--- src/rtl/input_port_conditioner.sv ---
// -----------------------------------------------------------------------------
// input_port_conditioner
//
// Conditions the external input pins of the MIPS32 system before they reach
// the memory-mapped port decoder. Pin i is read by the CPU at address 8+i.
// Each pin goes through three stages:
//   1. A two-flop synchronizer that brings the asynchronous pin into clk.
//   2. A counter-based debouncer. A new level is accepted only after the
//      synchronized pin has disagreed with the current level for
//      DEBOUNCE_CYCLES consecutive edges.
//   3. A sticky rising-edge flag. It sets when the debounced level goes 0->1
//      and clears when the CPU reads that pin's address.
//
// Parameters:
//   NUM_IN           number of input pins (pin i maps to address 8+i)
//   DEBOUNCE_CYCLES  consecutive disagreeing edges needed to accept a new
//                    level, legal range 1..255
//
// Ports:
//   clk         in   1       system clock, rising-edge active
//   rst_n       in   1       asynchronous active-low reset
//   rawPins     in   NUM_IN  asynchronous external pins
//   dirSelect   in   8       data-memory address from the ALU path
//   selectRead  in   1       decoder is returning an input-port value
//   inputPorts  out  NUM_IN  debounced, synchronized pin levels
//   edgeFlags   out  NUM_IN  sticky rising-edge flags, one per pin
//   anyEdge     out  1       OR of all edge flags
// -----------------------------------------------------------------------------
module input_port_conditioner #(
  parameter int NUM_IN          = 2,
  parameter int DEBOUNCE_CYCLES = 4
) (
  input  logic              clk,
  input  logic              rst_n,
  input  logic [NUM_IN-1:0] rawPins,
  input  logic [7:0]        dirSelect,
  input  logic              selectRead,
  output logic [NUM_IN-1:0] inputPorts,
  output logic [NUM_IN-1:0] edgeFlags,
  output logic              anyEdge
);

  // Address of pin 0 in the data-memory map; pin i sits at BASE_ADDR+i.
  localparam int          BASE_ADDR = 8;
  // Terminal count of the debouncer. Reaching it while still disagreeing
  // accepts the new level, so the counter never passes this value.
  localparam logic [7:0]  CNT_LAST  = 8'(DEBOUNCE_CYCLES - 1);

  // ---------------------------------------------------------------------------
  // State
  // ---------------------------------------------------------------------------
  logic [NUM_IN-1:0] sync1;
  logic [NUM_IN-1:0] sync2;
  logic [NUM_IN-1:0] stable;
  logic [NUM_IN-1:0] flags;
  logic [7:0]        cnt [NUM_IN];

  // ---------------------------------------------------------------------------
  // Next-state values
  // ---------------------------------------------------------------------------
  logic [NUM_IN-1:0] stableNext;
  logic [NUM_IN-1:0] flagsNext;
  logic [NUM_IN-1:0] riseEvent;
  logic [NUM_IN-1:0] readHit;
  logic [7:0]        cntNext [NUM_IN];

  // Debouncer: compare the synchronized pin against the accepted level.
  always_comb begin
    // NOTE: every output of this block gets a default before any branch, so
    // no path leaves a value unassigned and no latch is inferred.
    stableNext = stable;
    for (int i = 0; i < NUM_IN; i++) begin
      cntNext[i] = '0;
    end

    for (int i = 0; i < NUM_IN; i++) begin
      if (sync2[i] == stable[i]) begin
        // Any agreeing edge restarts the disagreement count.
        cntNext[i] = '0;
      end else if (cnt[i] == CNT_LAST) begin
        stableNext[i] = sync2[i];
        cntNext[i]    = '0;
      end else begin
        cntNext[i] = cnt[i] + 8'd1;
      end
    end
  end

  // Edge flags: set on an accepted 0->1 transition, clear on a read of the
  // pin's own address. Setting wins over clearing so a rising edge that
  // coincides with the read is not lost.
  always_comb begin
    riseEvent = '0;
    readHit   = '0;
    flagsNext = flags;

    for (int i = 0; i < NUM_IN; i++) begin
      riseEvent[i] = ~stable[i] & stableNext[i];
      readHit[i]   = selectRead && (dirSelect == 8'(BASE_ADDR + i));
      flagsNext[i] = riseEvent[i] | (flags[i] & ~readHit[i]);
    end
  end

  // ---------------------------------------------------------------------------
  // Registers
  // ---------------------------------------------------------------------------
  always_ff @(posedge clk or negedge rst_n) begin
    if (!rst_n) begin
      sync1  <= '0;
      sync2  <= '0;
      stable <= '0;
      flags  <= '0;
      // NOTE: the counter array is flop-based and small, so every entry is
      // reset; an abandoned partial count must not survive a reset.
      for (int i = 0; i < NUM_IN; i++) begin
        cnt[i] <= '0;
      end
    end else begin
      // NOTE: non-blocking assignments here let sync2 take the old sync1,
      // giving a true two-stage synchronizer regardless of statement order.
      sync1  <= rawPins;
      sync2  <= sync1;
      stable <= stableNext;
      flags  <= flagsNext;
      for (int i = 0; i < NUM_IN; i++) begin
        cnt[i] <= cntNext[i];
      end
    end
  end

  // ---------------------------------------------------------------------------
  // Outputs
  // ---------------------------------------------------------------------------
  assign inputPorts = stable;
  assign edgeFlags  = flags;
  // Straight from the flag registers, so it tracks edgeFlags with no lag.
  assign anyEdge    = |flags;

endmodule

--- config.mk ---
export PLATFORM = asap7
export DESIGN_NAME = input_port_conditioner
export DESIGN_NICKNAME = d
export VERILOG_FILES = /design/src/rtl/input_port_conditioner.sv
export SDC_FILE = /design/constraint.sdc
export NUM_CORES = 1
export LEC_CHECK = 0
export BUFFER_PORTS_ARGS = -buffer_cell BUFx2_ASAP7_75t_R
export CORE_MARGIN = 1
export CORE_UTILIZATION = 55
export CORNER = BC
export CTS_CLUSTER_SIZE = 16
export DETAILED_ROUTE_END_ITERATION = 8
export PLACE_DENSITY_LB_ADDON = 0.15
export SLEW_MARGIN = 25
export SYNTH_ARGS = -nofsm -noshare
export SYNTH_HDL_FRONTEND = slang
export SYNTH_SLANG_ARGS = --single-unit
--- constraint.sdc ---
# times in ps, capacitances in fF
create_clock -name clk -period 431 [get_ports clk]
set_clock_uncertainty 15 [all_clocks]
set_input_delay 43.1 -clock clk [delete_from_list [all_inputs] [get_ports clk]]
set_output_delay 43.1 -clock clk [all_outputs]
set_load 0.5 [all_outputs]
==> results.py, run 1 <==
metrics = {
    "cts": {
        "root_buffer": "BUFx2",
        "clk_pin_slew_ps": 29,
        "clk_path_buf_depth": 2,
        "cts_made_buffers": 3,
        "clk_latency_ps": 36,
        "ctsResizeCount": 0,
        "htree_levels": 1,
        "cts_tree": "built",
        "cts_sinks": 24,
    },
    "finish": {
        "drive_above_1_share": 0.301,
        "n_antenna_cell": 0,
        "n_fill_cell": 144,
        "layout.cells.non_filler": 186,
        "postLayoutCellArea_um2": 20.4,
        "ff_latch_area_um2": 9.10,
        "multi_input_area_um2": 6.71,
        "fin_nets": 160,
        "utilization": 0.693,
        "areaGrowthSynthToFinish_pct": 21.7,
    },
    "synth": {
        "synth_area_um2": 16.8,
        "avgSynthCellArea_um2": 0.166,
        "syn-instance-count": 101,
        "yosysWarnings": 1,
        "seq_area_frac_synth": 0.543,
        "ys_ff_latch": 24,
        "ys_types": 22,
    },
    "timing": {
        "setup_violations": 0,
        "max_slew.worst_pin.slew_ps": 74.1,
        "slew_headroom": 0.768,
        "slew_violations": 0,
        "rsz0062_at_grt": "no",
        "period_minus_slack_ps": 185,
        "fmax_mhz": 5410,
        "tns_ps": 0,
        "fin_crit_sh": 0.429,
        "finalHoldViolCount": 0,
    },
    "pwr": {
        "p_sw_frac": 0.361,
        "p_int_w": 0.000149,
        "p_per_area_mw_per_mm2": 11400,
        "power.switching_w": 0.0000842,
        "power_w": 0.000233,
        "power_frac_seq": 0.472,
        "clkPwrFrac": 0.192,
        "ir_drop_uv": 5110,
        "pwr-share-comb": 0.336,
        "leakage_nw": 8.76,
    },
    "critical_path": {
        "cp_data_required_time_ps": 442,
        "cp-end-kind": "flip-flop",
        "r2r_start": "cnt[1]$_DFF_PN0_",
        "crit_family": "simple AND/OR/NAND/NOR gates",
        "cp_num_buf_inv": 0,
        "critPathLaunch": "cnt[1]$_DFF_PN0_",
        "crit_type": "flip-flop to flip-flop",
        "start_kind": "flip-flop",
        "path_max_fanout": 6,
        "path_cells": "OR5x1 > XOR2x2 > AND2x2",
        "critPathArrivalTime_ps": 196,
        "critical_path.max_stage_delay_ps": 62,
        "slowest_stage": "DFFASRHQNx1",
    },
    "place": {
        "io_buffers": 17,
        "placed_cell_area_um2": 19.7,
        "placed_cells": 177,
        "dp_hpwl_um": 189,
        "gp_congestion": 0.471,
    },
    "grt": {
        "grt_max_degree": 25,
        "grt_pass1_vias": 939,
        "grt_pass1_wl_um": 429,
        "grt_usage": 0.0564,
        "grt_overflow": 0,
    },
    "detailed_routing": {
        "drt_iter0_markers": 40,
        "vias": 1074,
        "avgViaCountPerCell": 5.77,
        "post-route-drc-count": 0,
        "dr.pass1.iters": 2,
        "ant_nets": 0,
        "wl_per_cell_um": 1.33,
        "wirelength_um": 247,
    },
    "floorplanning": {
        "initial_core_util": 0.569,
        "die_x_um": 7.52,
        "dieArea_um2": 56.6,
        "core_area_um2": 29.5,
        "rows": 20,
        "pin_count": 18,
        "dieHeight_um": 7.52,
    },
    "flow_run": {
        "maxCapViolations": 0,
    },
    "status": {
        "status": "completed",
    },
    "worst_hold_path": {
        "min_path_type": "input port to asynchronous set/reset pin",
    },
}
worst reg2reg max path, stage delays in order (launching register included):
cell         delay [ps]
DFFASRHQNx1          62
OR5x1                53
XOR2x2               31
AND2x2               14
power by group through the flow:
stage | clock network [W] | logic, W | registers [W]
6_report | 0.0000448 | 0.0000782 | 0.000110
5_1_grt | 0.0000465 | 0.0000827 | 0.000112
4_1_cts | 0.0000451 | 0.0000788 | 0.000110
3_5_place_dp | 0 | 0.0000774 | 0.000112
3_3_place_gp | 0 | 0.0000771 | 0.000111
2_1_floorplan | 0 | 0.0000731 | 0.000104
routing by layer:
layer,wire [um],up-vias,GRT usage
M1,-,418,-
M2,98,588,0.148
M3,113,62,0.104
M4,31,6,0.0122
M5,3,0,0.0147
M6,0,0,0
M7,0,-,0
worst paths after layout:
check                                         endpoint  slack (ps)  cells after the start
worst max register to register        cnt[5]$_DFF_PN0_         246                      3
worst min-delay path            edgeFlags[0]$_DFF_PN0_          10                      2
worst min register to register      sync2[1]$_DFF_PN0_          17                      1
max in group asynchronous             cnt[3]$_DFF_PN0_         374                      2
worst max-delay path                  cnt[5]$_DFF_PN0_         246                      3
min in group clk                    sync1[1]$_DFF_PN0_          11                      3
repair_timing:
action                                 CTS  global route
hold buffers                             4             1
endpoints found under the hold margin    5             1
setup buffers                            0             0
per-stage QoR:
step / hold WS [ps] / setup WS (ps)
2_1_floorplan: 11.2 / 257
3_3_place_gp: 16.0 / 252
3_5_place_dp: 16.6 / 249
4_1_cts: 0.0260 / 247
5_1_grt: 10.7 / 242
6_report: 10.0 / 246
registers in the layout, summed over array words and instances (netlist names):
signal	flops
edgeFlags	2
sync1	2
inputPorts	2
sync2	2
cnt	16
final cells by class:
type	count	area share
multi-input combinational	63	0.329
tie	24	0.0514
inverter	9	0.0193
tap	40	0.0571
sequential	24	0.446
clock buffer	4	0.0193
timing repair buffer	22	0.0786
cells in the mapped netlist:
cell type / instances / area [um2]
AND2x2: 7 / 0.612
NOR2x1: 2 / 0.175
AOI21x1: 3 / 0.350
AND5x1: 2 / 0.233
AND3x2: 2 / 0.204
XOR2x2: 5 / 0.802
DFFASRHQNx1: 24 / 9.10
NAND3x1: 2 / 0.321
OR4x1: 3 / 0.306
AND3x1: 4 / 0.350
OR5x1: 4 / 0.467
BUFx3: 1 / 0.0875
OAI21x1: 7 / 0.816
OA211x2: 2 / 0.233
BUFx6f: 3 / 0.437
OR2x2: 2 / 0.175
AND4x1: 6 / 0.612
OR3x1: 4 / 0.350
INVx1: 9 / 0.394
NAND2x1: 6 / 0.525
AO21x1: 2 / 0.175
TIEHIx1: 1 / 0.0437
cells in the final DEF, fill, tap and decap left out, drive strengths merged, types with 5 or more instances in the layout:
cell / netlist / final
XOR2: 5 / 5
TIEHI: 1 / 24
NAND2: 6 / 6
INV: 9 / 9
AND3: 6 / 6
AND4: 6 / 6
BUF: 4 / 26
AND2: 7 / 7
DFFASRHQN: 24 / 24
OAI21: 7 / 7
logic make-up (layout without fill, tap and decap cells):
logic type,count (synthesis),after routing,synth area share
AO/OA/AOI/OAI,14,14,0.0939
XOR/XNOR,5,5,0.0478
buffers and inverters,13,35,0.0548
flip-flops,24,24,0.543
other,1,24,0.00261
AND/OR/NAND/NOR,44,44,0.258
No activity file was read; power rests on OpenSTA's default activity.
==> run 2: changes to the inputs <==
--- a/config.mk
+++ b/config.mk
@@ -5,6 +5,7 @@
 export SDC_FILE = /design/constraint.sdc
 export NUM_CORES = 1
 export LEC_CHECK = 0
+export ABC_AREA = 1
 export BUFFER_PORTS_ARGS = -buffer_cell BUFx2_ASAP7_75t_R
 export CORE_MARGIN = 1
 export CORE_UTILIZATION = 55
==> constraint.sdc (replaced) <==
# times in ps, capacitances in fF
create_clock -name clk -period 190 [get_ports clk]
set_clock_uncertainty 15 [all_clocks]
set_input_delay 19 -clock clk [delete_from_list [all_inputs] [get_ports clk]]
set_output_delay 19 -clock clk [all_outputs]
set_load 0.5 [all_outputs]
==> results.py, run 2 <==
metrics = {
    "cts": {
        "clk_latency_ps": 36,
        "ctsResizeCount": 0,
        "root_buffer": "BUFx2",
        "cts_sinks": 24,
        "htree_levels": 1,
        "postCtsSetupBuffers": 0,
        "clk_path_buf_depth": 2,
        "clk_pin_slew_ps": 29,
        "cts_made_buffers": 3,
        "cts_tree": "built",
    },
    "worst_hold_path": {
        "hp-start": "selectRead",
        "min_path_type": "input port to flip-flop",
    },
    "finish": {
        "final_common_cell": "BUFx2",
        "mostFrequentLayoutCells": "BUFx2 (37), DFFASRHQNx1 (24), TIEHIx1 (24)",
        "layout.cells.non_filler": 227,
        "largest_register_ffs": 16,
        "utilization": 0.702,
        "n_fill_cell": 194,
        "fin_nets": 197,
        "registers.top_by_ff_count": "cnt",
        "drive_above_1_share": 0.383,
        "n_antenna_cell": 0,
        "areaGrowthSynthToFinish_pct": 25.1,
    },
    "timing": {
        "fin_crit_sh": 0.833,
        "finalHoldViolCount": 0,
        "max_slew.worst_pin.slew_ps": 77.5,
        "period_minus_slack_ps": 158,
        "rsz0062_at_grt": "no",
        "tns_ps": 0,
        "slew_headroom": 0.758,
        "slew_violations": 0,
        "fmax_mhz": 6320,
        "postLayoutSetupSlackWorst_ps": 31.7,
        "setup_violations": 0,
    },
    "status": {
        "status": "completed",
    },
    "place": {
        "post-place-ws_ps": 34.5,
        "io_buffers": 17,
        "gp_congestion": 0.506,
        "dp_hpwl_um": 234,
        "placed_cells": 206,
    },
    "synth": {
        "synthMostInstantiatedCell": "DFFASRHQNx1",
        "ys_ff_latch": 24,
        "ys_types": 28,
        "synth_ff_type": "DFFASRHQNx1",
        "syn-instance-count": 123,
        "synth_area_um2": 20.0,
        "yosysTopAreaCell": "DFFASRHQNx1",
        "yosysWarnings": 1,
        "ys_async_sr_fraction": 1.00,
        "synth_top_area_frac": 0.455,
        "ys_top_cells_by_count": "DFFASRHQNx1 (24), INVx1 (15), NOR2x1 (11)",
        "seq_area_frac_synth": 0.455,
        "avgSynthCellArea_um2": 0.163,
        "synth_area_leaders": "DFFASRHQNx1 (46%), NOR2x2 (6.6%), NOR2x1 (4.8%), AOI21x1 (4.1%), NAND2x1 (3.9%)",
    },
    "detailed_routing": {
        "wirelength_um": 298,
        "dr.pass1.iters": 2,
        "post-route-drc-count": 0,
        "ant_nets": 0,
        "vias": 1164,
        "wl_per_cell_um": 1.31,
        "avgViaCountPerCell": 5.13,
        "drt_iter0_markers": 18,
    },
    "floorplanning": {
        "initial_core_util": 0.561,
        "die_x_um": 8.03,
        "dieHeight_um": 8.03,
        "pin_count": 18,
        "core_area_um2": 35.6,
        "dieArea_um2": 64.4,
        "rows": 22,
    },
    "critical_path": {
        "critPathArrivalTime_ps": 169,
        "cp-end-kind": "flip-flop",
        "slowest_stage": "DFFASRHQNx1",
        "crit_type": "flip-flop to flip-flop",
        "critPathLaunch": "cnt[1]$_DFF_PN0_",
        "cp_data_required_time_ps": 201,
        "path_max_fanout": 6,
        "cp_num_buf_inv": 0,
        "critical_path.max_stage_delay_ps": 61,
        "start_kind": "flip-flop",
        "r2r_start": "cnt[1]$_DFF_PN0_",
        "path_cells": "NOR3x2 > NAND3x2 > NAND2x1 > AOI21x1",
        "crit_family": "flip-flops",
    },
    "pwr": {
        "p_int_w": 0.000322,
        "power.switching_w": 0.000248,
        "power_frac_seq": 0.404,
        "ir_drop_uv": 6090,
        "leakage_nw": 11.4,
        "clkPwrFrac": 0.179,
        "pwr-share-comb": 0.417,
        "p_per_area_mw_per_mm2": 22800,
        "p_sw_frac": 0.435,
    },
    "grt": {
        "grt_pass1_wl_um": 521,
        "m3_usage": 0.134,
        "use_m4": 0.0157,
        "grt_overflow": 0,
        "m2_usage": 0.142,
        "grt_max_degree": 25,
        "grt.busiest_layer": "M2",
        "grt_usage": 0.0642,
        "grt_pass1_vias": 1154,
    },
    "flow_run": {
        "maxCapViolations": 0,
    },
}
## run 2: cell count changes after synthesis, moves of 5 or more
| cell | delta |
|---|---|
| INVx1 | +6 |
| AND2x2 | -6 |
| AND4x1 | -6 |
| NOR2x1 | +9 |
| NOR2x2 | +9 |
| NAND2x2 | +5 |
## run 2: kinds of logic (layout without fill, tap and decap cells)
| group | Yosys count | after routing | share of synthesized area |
|---|---|---|---|
| other | 1 | 24 | 0.00219 |
| DFF | 24 | 24 | 0.455 |
| and+or+nand+nor | 54 | 54 | 0.342 |
| xor gates and xnor gates | 5 | 5 | 0.0423 |
| AOI/OAI and AO/OA | 18 | 18 | 0.102 |
| buffers and inverters | 21 | 58 | 0.0562 |
## run 2: power groups by stage
stage	logic [W]	clock network, W	registers (W)
6_report	0.000238	0.000102	0.000230
5_1_grt	0.000251	0.000107	0.000233
4_1_cts	0.000239	0.000103	0.000231
3_5_place_dp	0.000232	0	0.000235
3_3_place_gp	0.000228	0	0.000234
2_1_floorplan	0.000195	0	0.000232
## run 2: final cells by class
class / instances / area (um2) / share of cell area
multi-input combinational: 77 / 9.72 / 0.389
clock buffer: 4 / 0.394 / 0.0157
tie: 24 / 1.05 / 0.0420
timing repair buffer: 34 / 2.48 / 0.0991
sequential: 24 / 9.10 / 0.364
tap: 44 / 1.28 / 0.0513
inverter: 20 / 0.977 / 0.0391
## run 2: final timing paths
kind | end | slack (ps) | cells after the start
setup / recovery | cnt[6]$_DFF_PN0_ | 32 | 4
hold / removal | edgeFlags[0]$_DFF_PN0_ | 0.9 | 5
setup reg to reg | cnt[6]$_DFF_PN0_ | 32 | 4
hold reg to reg | sync2[1]$_DFF_PN0_ | 17 | 1
max in group asynchronous | cnt[3]$_DFF_PN0_ | 132 | 4
min in group asynchronous | sync2[0]$_DFF_PN0_ | 8 | 4
## run 2: per-stage QoR
step	power (W)	hold slack [ps]	cell area [um2]
after global placement	0.000462	5.04	23.4
after global routing	0.000591	0.603	25.0
after CTS	0.000573	0.286	25.0
final	0.000570	0.903	25.0
after detailed placement	0.000468	5.14	23.4
after floorplan	0.000426	-12.9	21.0
## run 2: timing repair
action | CTS | global route
endpoints found under the setup margin | 0 | 0
endpoints found under the hold margin | 28 | 0
hold buffers | 17 | 0
## run 2: worst register-to-register path: cells and delay by family, from the launching register on
family | cells | stage delay [ps]
AOI/OAI and AO/OA | 1 | 10
and+or+nand+nor | 3 | 63
DFF | 1 | 61
## run 2: layer usage
layer  wire, um  vias to the layer above
M7            0                        -
M6            0                        0
M5            6                        0
M4           18                        7
M3          155                       57
M2          117                      629
M1            -                      471
==> run 3: changes to the inputs <==
==> constraint.sdc (replaced) <==
# times in ps, capacitances in fF
create_clock -name clk -period 150 [get_ports clk]
set_clock_uncertainty 15 [all_clocks]
set_input_delay 15 -clock clk [delete_from_list [all_inputs] [get_ports clk]]
set_output_delay 15 -clock clk [all_outputs]
set_load 0.5 [all_outputs]
==> results.py, run 3 (synthesis results as in run 2) <==
metrics = {
    "status": {
        "status": "finished, violations left",
        "failed_checks": "setup timing",
    },
    "floorplanning": {
        "dieArea_um2": 64.4,
        "pin_count": 18,
        "initial_core_util": 0.561,
        "die_x_um": 8.03,
        "core_area_um2": 35.6,
        "dieHeight_um": 8.03,
        "rows": 22,
    },
    "timing": {
        "slew_headroom": 0.752,
        "fmax_mhz": 6520,
        "period_minus_slack_ps": 153,
        "finalHoldViolCount": 0,
        "max_slew.worst_pin.slew_ps": 79.2,
        "slew_violations": 0,
        "setup_violations": 8,
        "postLayoutSetupSlackWorst_ps": -3.28,
        "rsz0062_at_grt": "yes",
        "fin_crit_sh": 1.02,
    },
    "finish": {
        "drive_above_1_share": 0.456,
        "layout.cells.non_filler": 250,
        "postLayoutCellArea_um2": 27.1,
        "fin_nets": 220,
        "registers.top_by_ff_count": "cnt",
        "mostFrequentLayoutCells": "BUFx2 (37), DFFASRHQNx1 (24), TIEHIx1 (24)",
        "areaGrowthSynthToFinish_pct": 35.6,
        "n_antenna_cell": 0,
        "largest_register_ffs": 16,
        "final_common_cell": "BUFx2",
    },
    "detailed_routing": {
        "post-route-drc-count": 0,
        "vias": 1295,
        "wl_per_cell_um": 1.26,
        "avgViaCountPerCell": 5.18,
        "wirelength_um": 316,
        "drt_iter0_markers": 12,
        "ant_nets": 0,
        "dr.pass1.iters": 2,
    },
    "pwr": {
        "leakage_nw": 13.7,
        "p_sw_frac": 0.408,
        "p_int_w": 0.000492,
        "p_per_area_mw_per_mm2": 30700,
        "pwr-share-comb": 0.502,
        "clkPwrFrac": 0.156,
        "power.switching_w": 0.000339,
        "ir_drop_uv": 9160,
        "power_w": 0.000831,
        "power_frac_seq": 0.342,
    },
    "place": {
        "io_buffers": 17,
        "placed_cell_area_um2": 24.4,
        "placed_cells": 218,
        "post-place-ws_ps": -0.645,
        "dp_hpwl_um": 238,
        "gp_congestion": 0.517,
    },
    "cts": {
        "cts_sinks": 24,
        "htree_levels": 1,
        "cts_tree": "built",
        "clk_pin_slew_ps": 30,
        "root_buffer": "BUFx2",
        "clk_path_buf_depth": 2,
        "clk_latency_ps": 36,
        "cts_made_buffers": 3,
    },
    "critical_path": {
        "crit_family": "simple AND/OR/NAND/NOR gates",
        "path_cells": "NOR3x2 > NAND2x2 > AND3x1",
        "start_kind": "flip-flop",
        "slowest_stage": "DFFASRHQNx1",
        "path_max_fanout": 6,
        "cp_data_required_time_ps": 160,
        "critPathArrivalTime_ps": 164,
        "crit_type": "flip-flop to flip-flop",
        "critical_path.max_stage_delay_ps": 59,
        "cp-end-kind": "flip-flop",
        "cp_num_buf_inv": 0,
    },
    "grt": {
        "grt_overflow": 0,
        "grt_max_degree": 25,
        "grt_pass1_wl_um": 547,
        "grt_usage": 0.0651,
        "grt_pass1_vias": 1288,
    },
    "flow_run": {
        "maxCapViolations": 0,
    },
    "worst_hold_path": {
        "min_path_type": "input port to flip-flop",
    },
}
run 3: repair_timing:
action | in CTS | in global routing
pin swaps | 8 | 9
gates resized for setup | 2 | 2
endpoints found under the hold margin | 28 | 0
hold buffers | 18 | 0
setup buffers | 4 | 6
setup endpoints to repair | 15 | 17
run 3: per-layer routing:
metal	track usage	routed length [um]	vias to the layer above
M1	-	-	519
M2	0.149	120	708
M3	0.129	164	62
M4	0.0189	24	6
M5	0.0225	6	0
M6	0	0	0
M7	0	0	-
run 3: power by group through the flow:
stage / Clock [W] / Combinational [W] / Sequential [W]
after floorplan: 0 / 0.000246 / 0.000294
after global placement: 0 / 0.000341 / 0.000293
after detailed placement: 0 / 0.000346 / 0.000294
after CTS: 0.000133 / 0.000385 / 0.000287
after global routing: 0.000138 / 0.000437 / 0.000287
final: 0.000130 / 0.000417 / 0.000284
run 3: worst register-to-register path, delay by kind of cell, from the launching register on:
| kind | cells | stage delay, ps |
|---|---|---|
| and+or+nand+nor | 3 | 69 |
| DFF | 1 | 59 |
run 3: path summary, 6_finish.rpt:
kind	from	end	slack [ps]	depth (start not counted)
worst max-delay path	cnt[1]$_DFF_PN0_	cnt[4]$_DFF_PN0_	-3	3
worst min-delay path	dirSelect[5]	edgeFlags[0]$_DFF_PN0_	3	6
min in group asynchronous	rst_n	sync2[0]$_DFF_PN0_	4	4
worst max register to register	cnt[1]$_DFF_PN0_	cnt[4]$_DFF_PN0_	-3	3
max in group asynchronous	rst_n	cnt[0]$_DFF_PN0_	94	4
worst min register to register	sync1[1]$_DFF_PN0_	sync2[1]$_DFF_PN0_	17	1
run 3: layout make-up:
cell class	instances	area [um2]
multi-input cells	77	9.78
flip-flops and latches	24	9.10
fillers	175	8.50
repair buffers	57	4.49
well taps	44	1.28
tie cells	24	1.05
inverters	20	1.01
clock buffers	4	0.394
run 3: through the flow:
step / setup TNS [ps] / util / hold WS (ps)
final: -20.6 / 0.761 / 3.16
after global routing: -78.0 / 0.761 / 3.92
after CTS: -24.4 / 0.746 / 2.75
after detailed placement: -1.51 / 0.686 / 1.21
after global placement: 0 / 0.686 / 1.04
after floorplan: 0 / - / -16.9
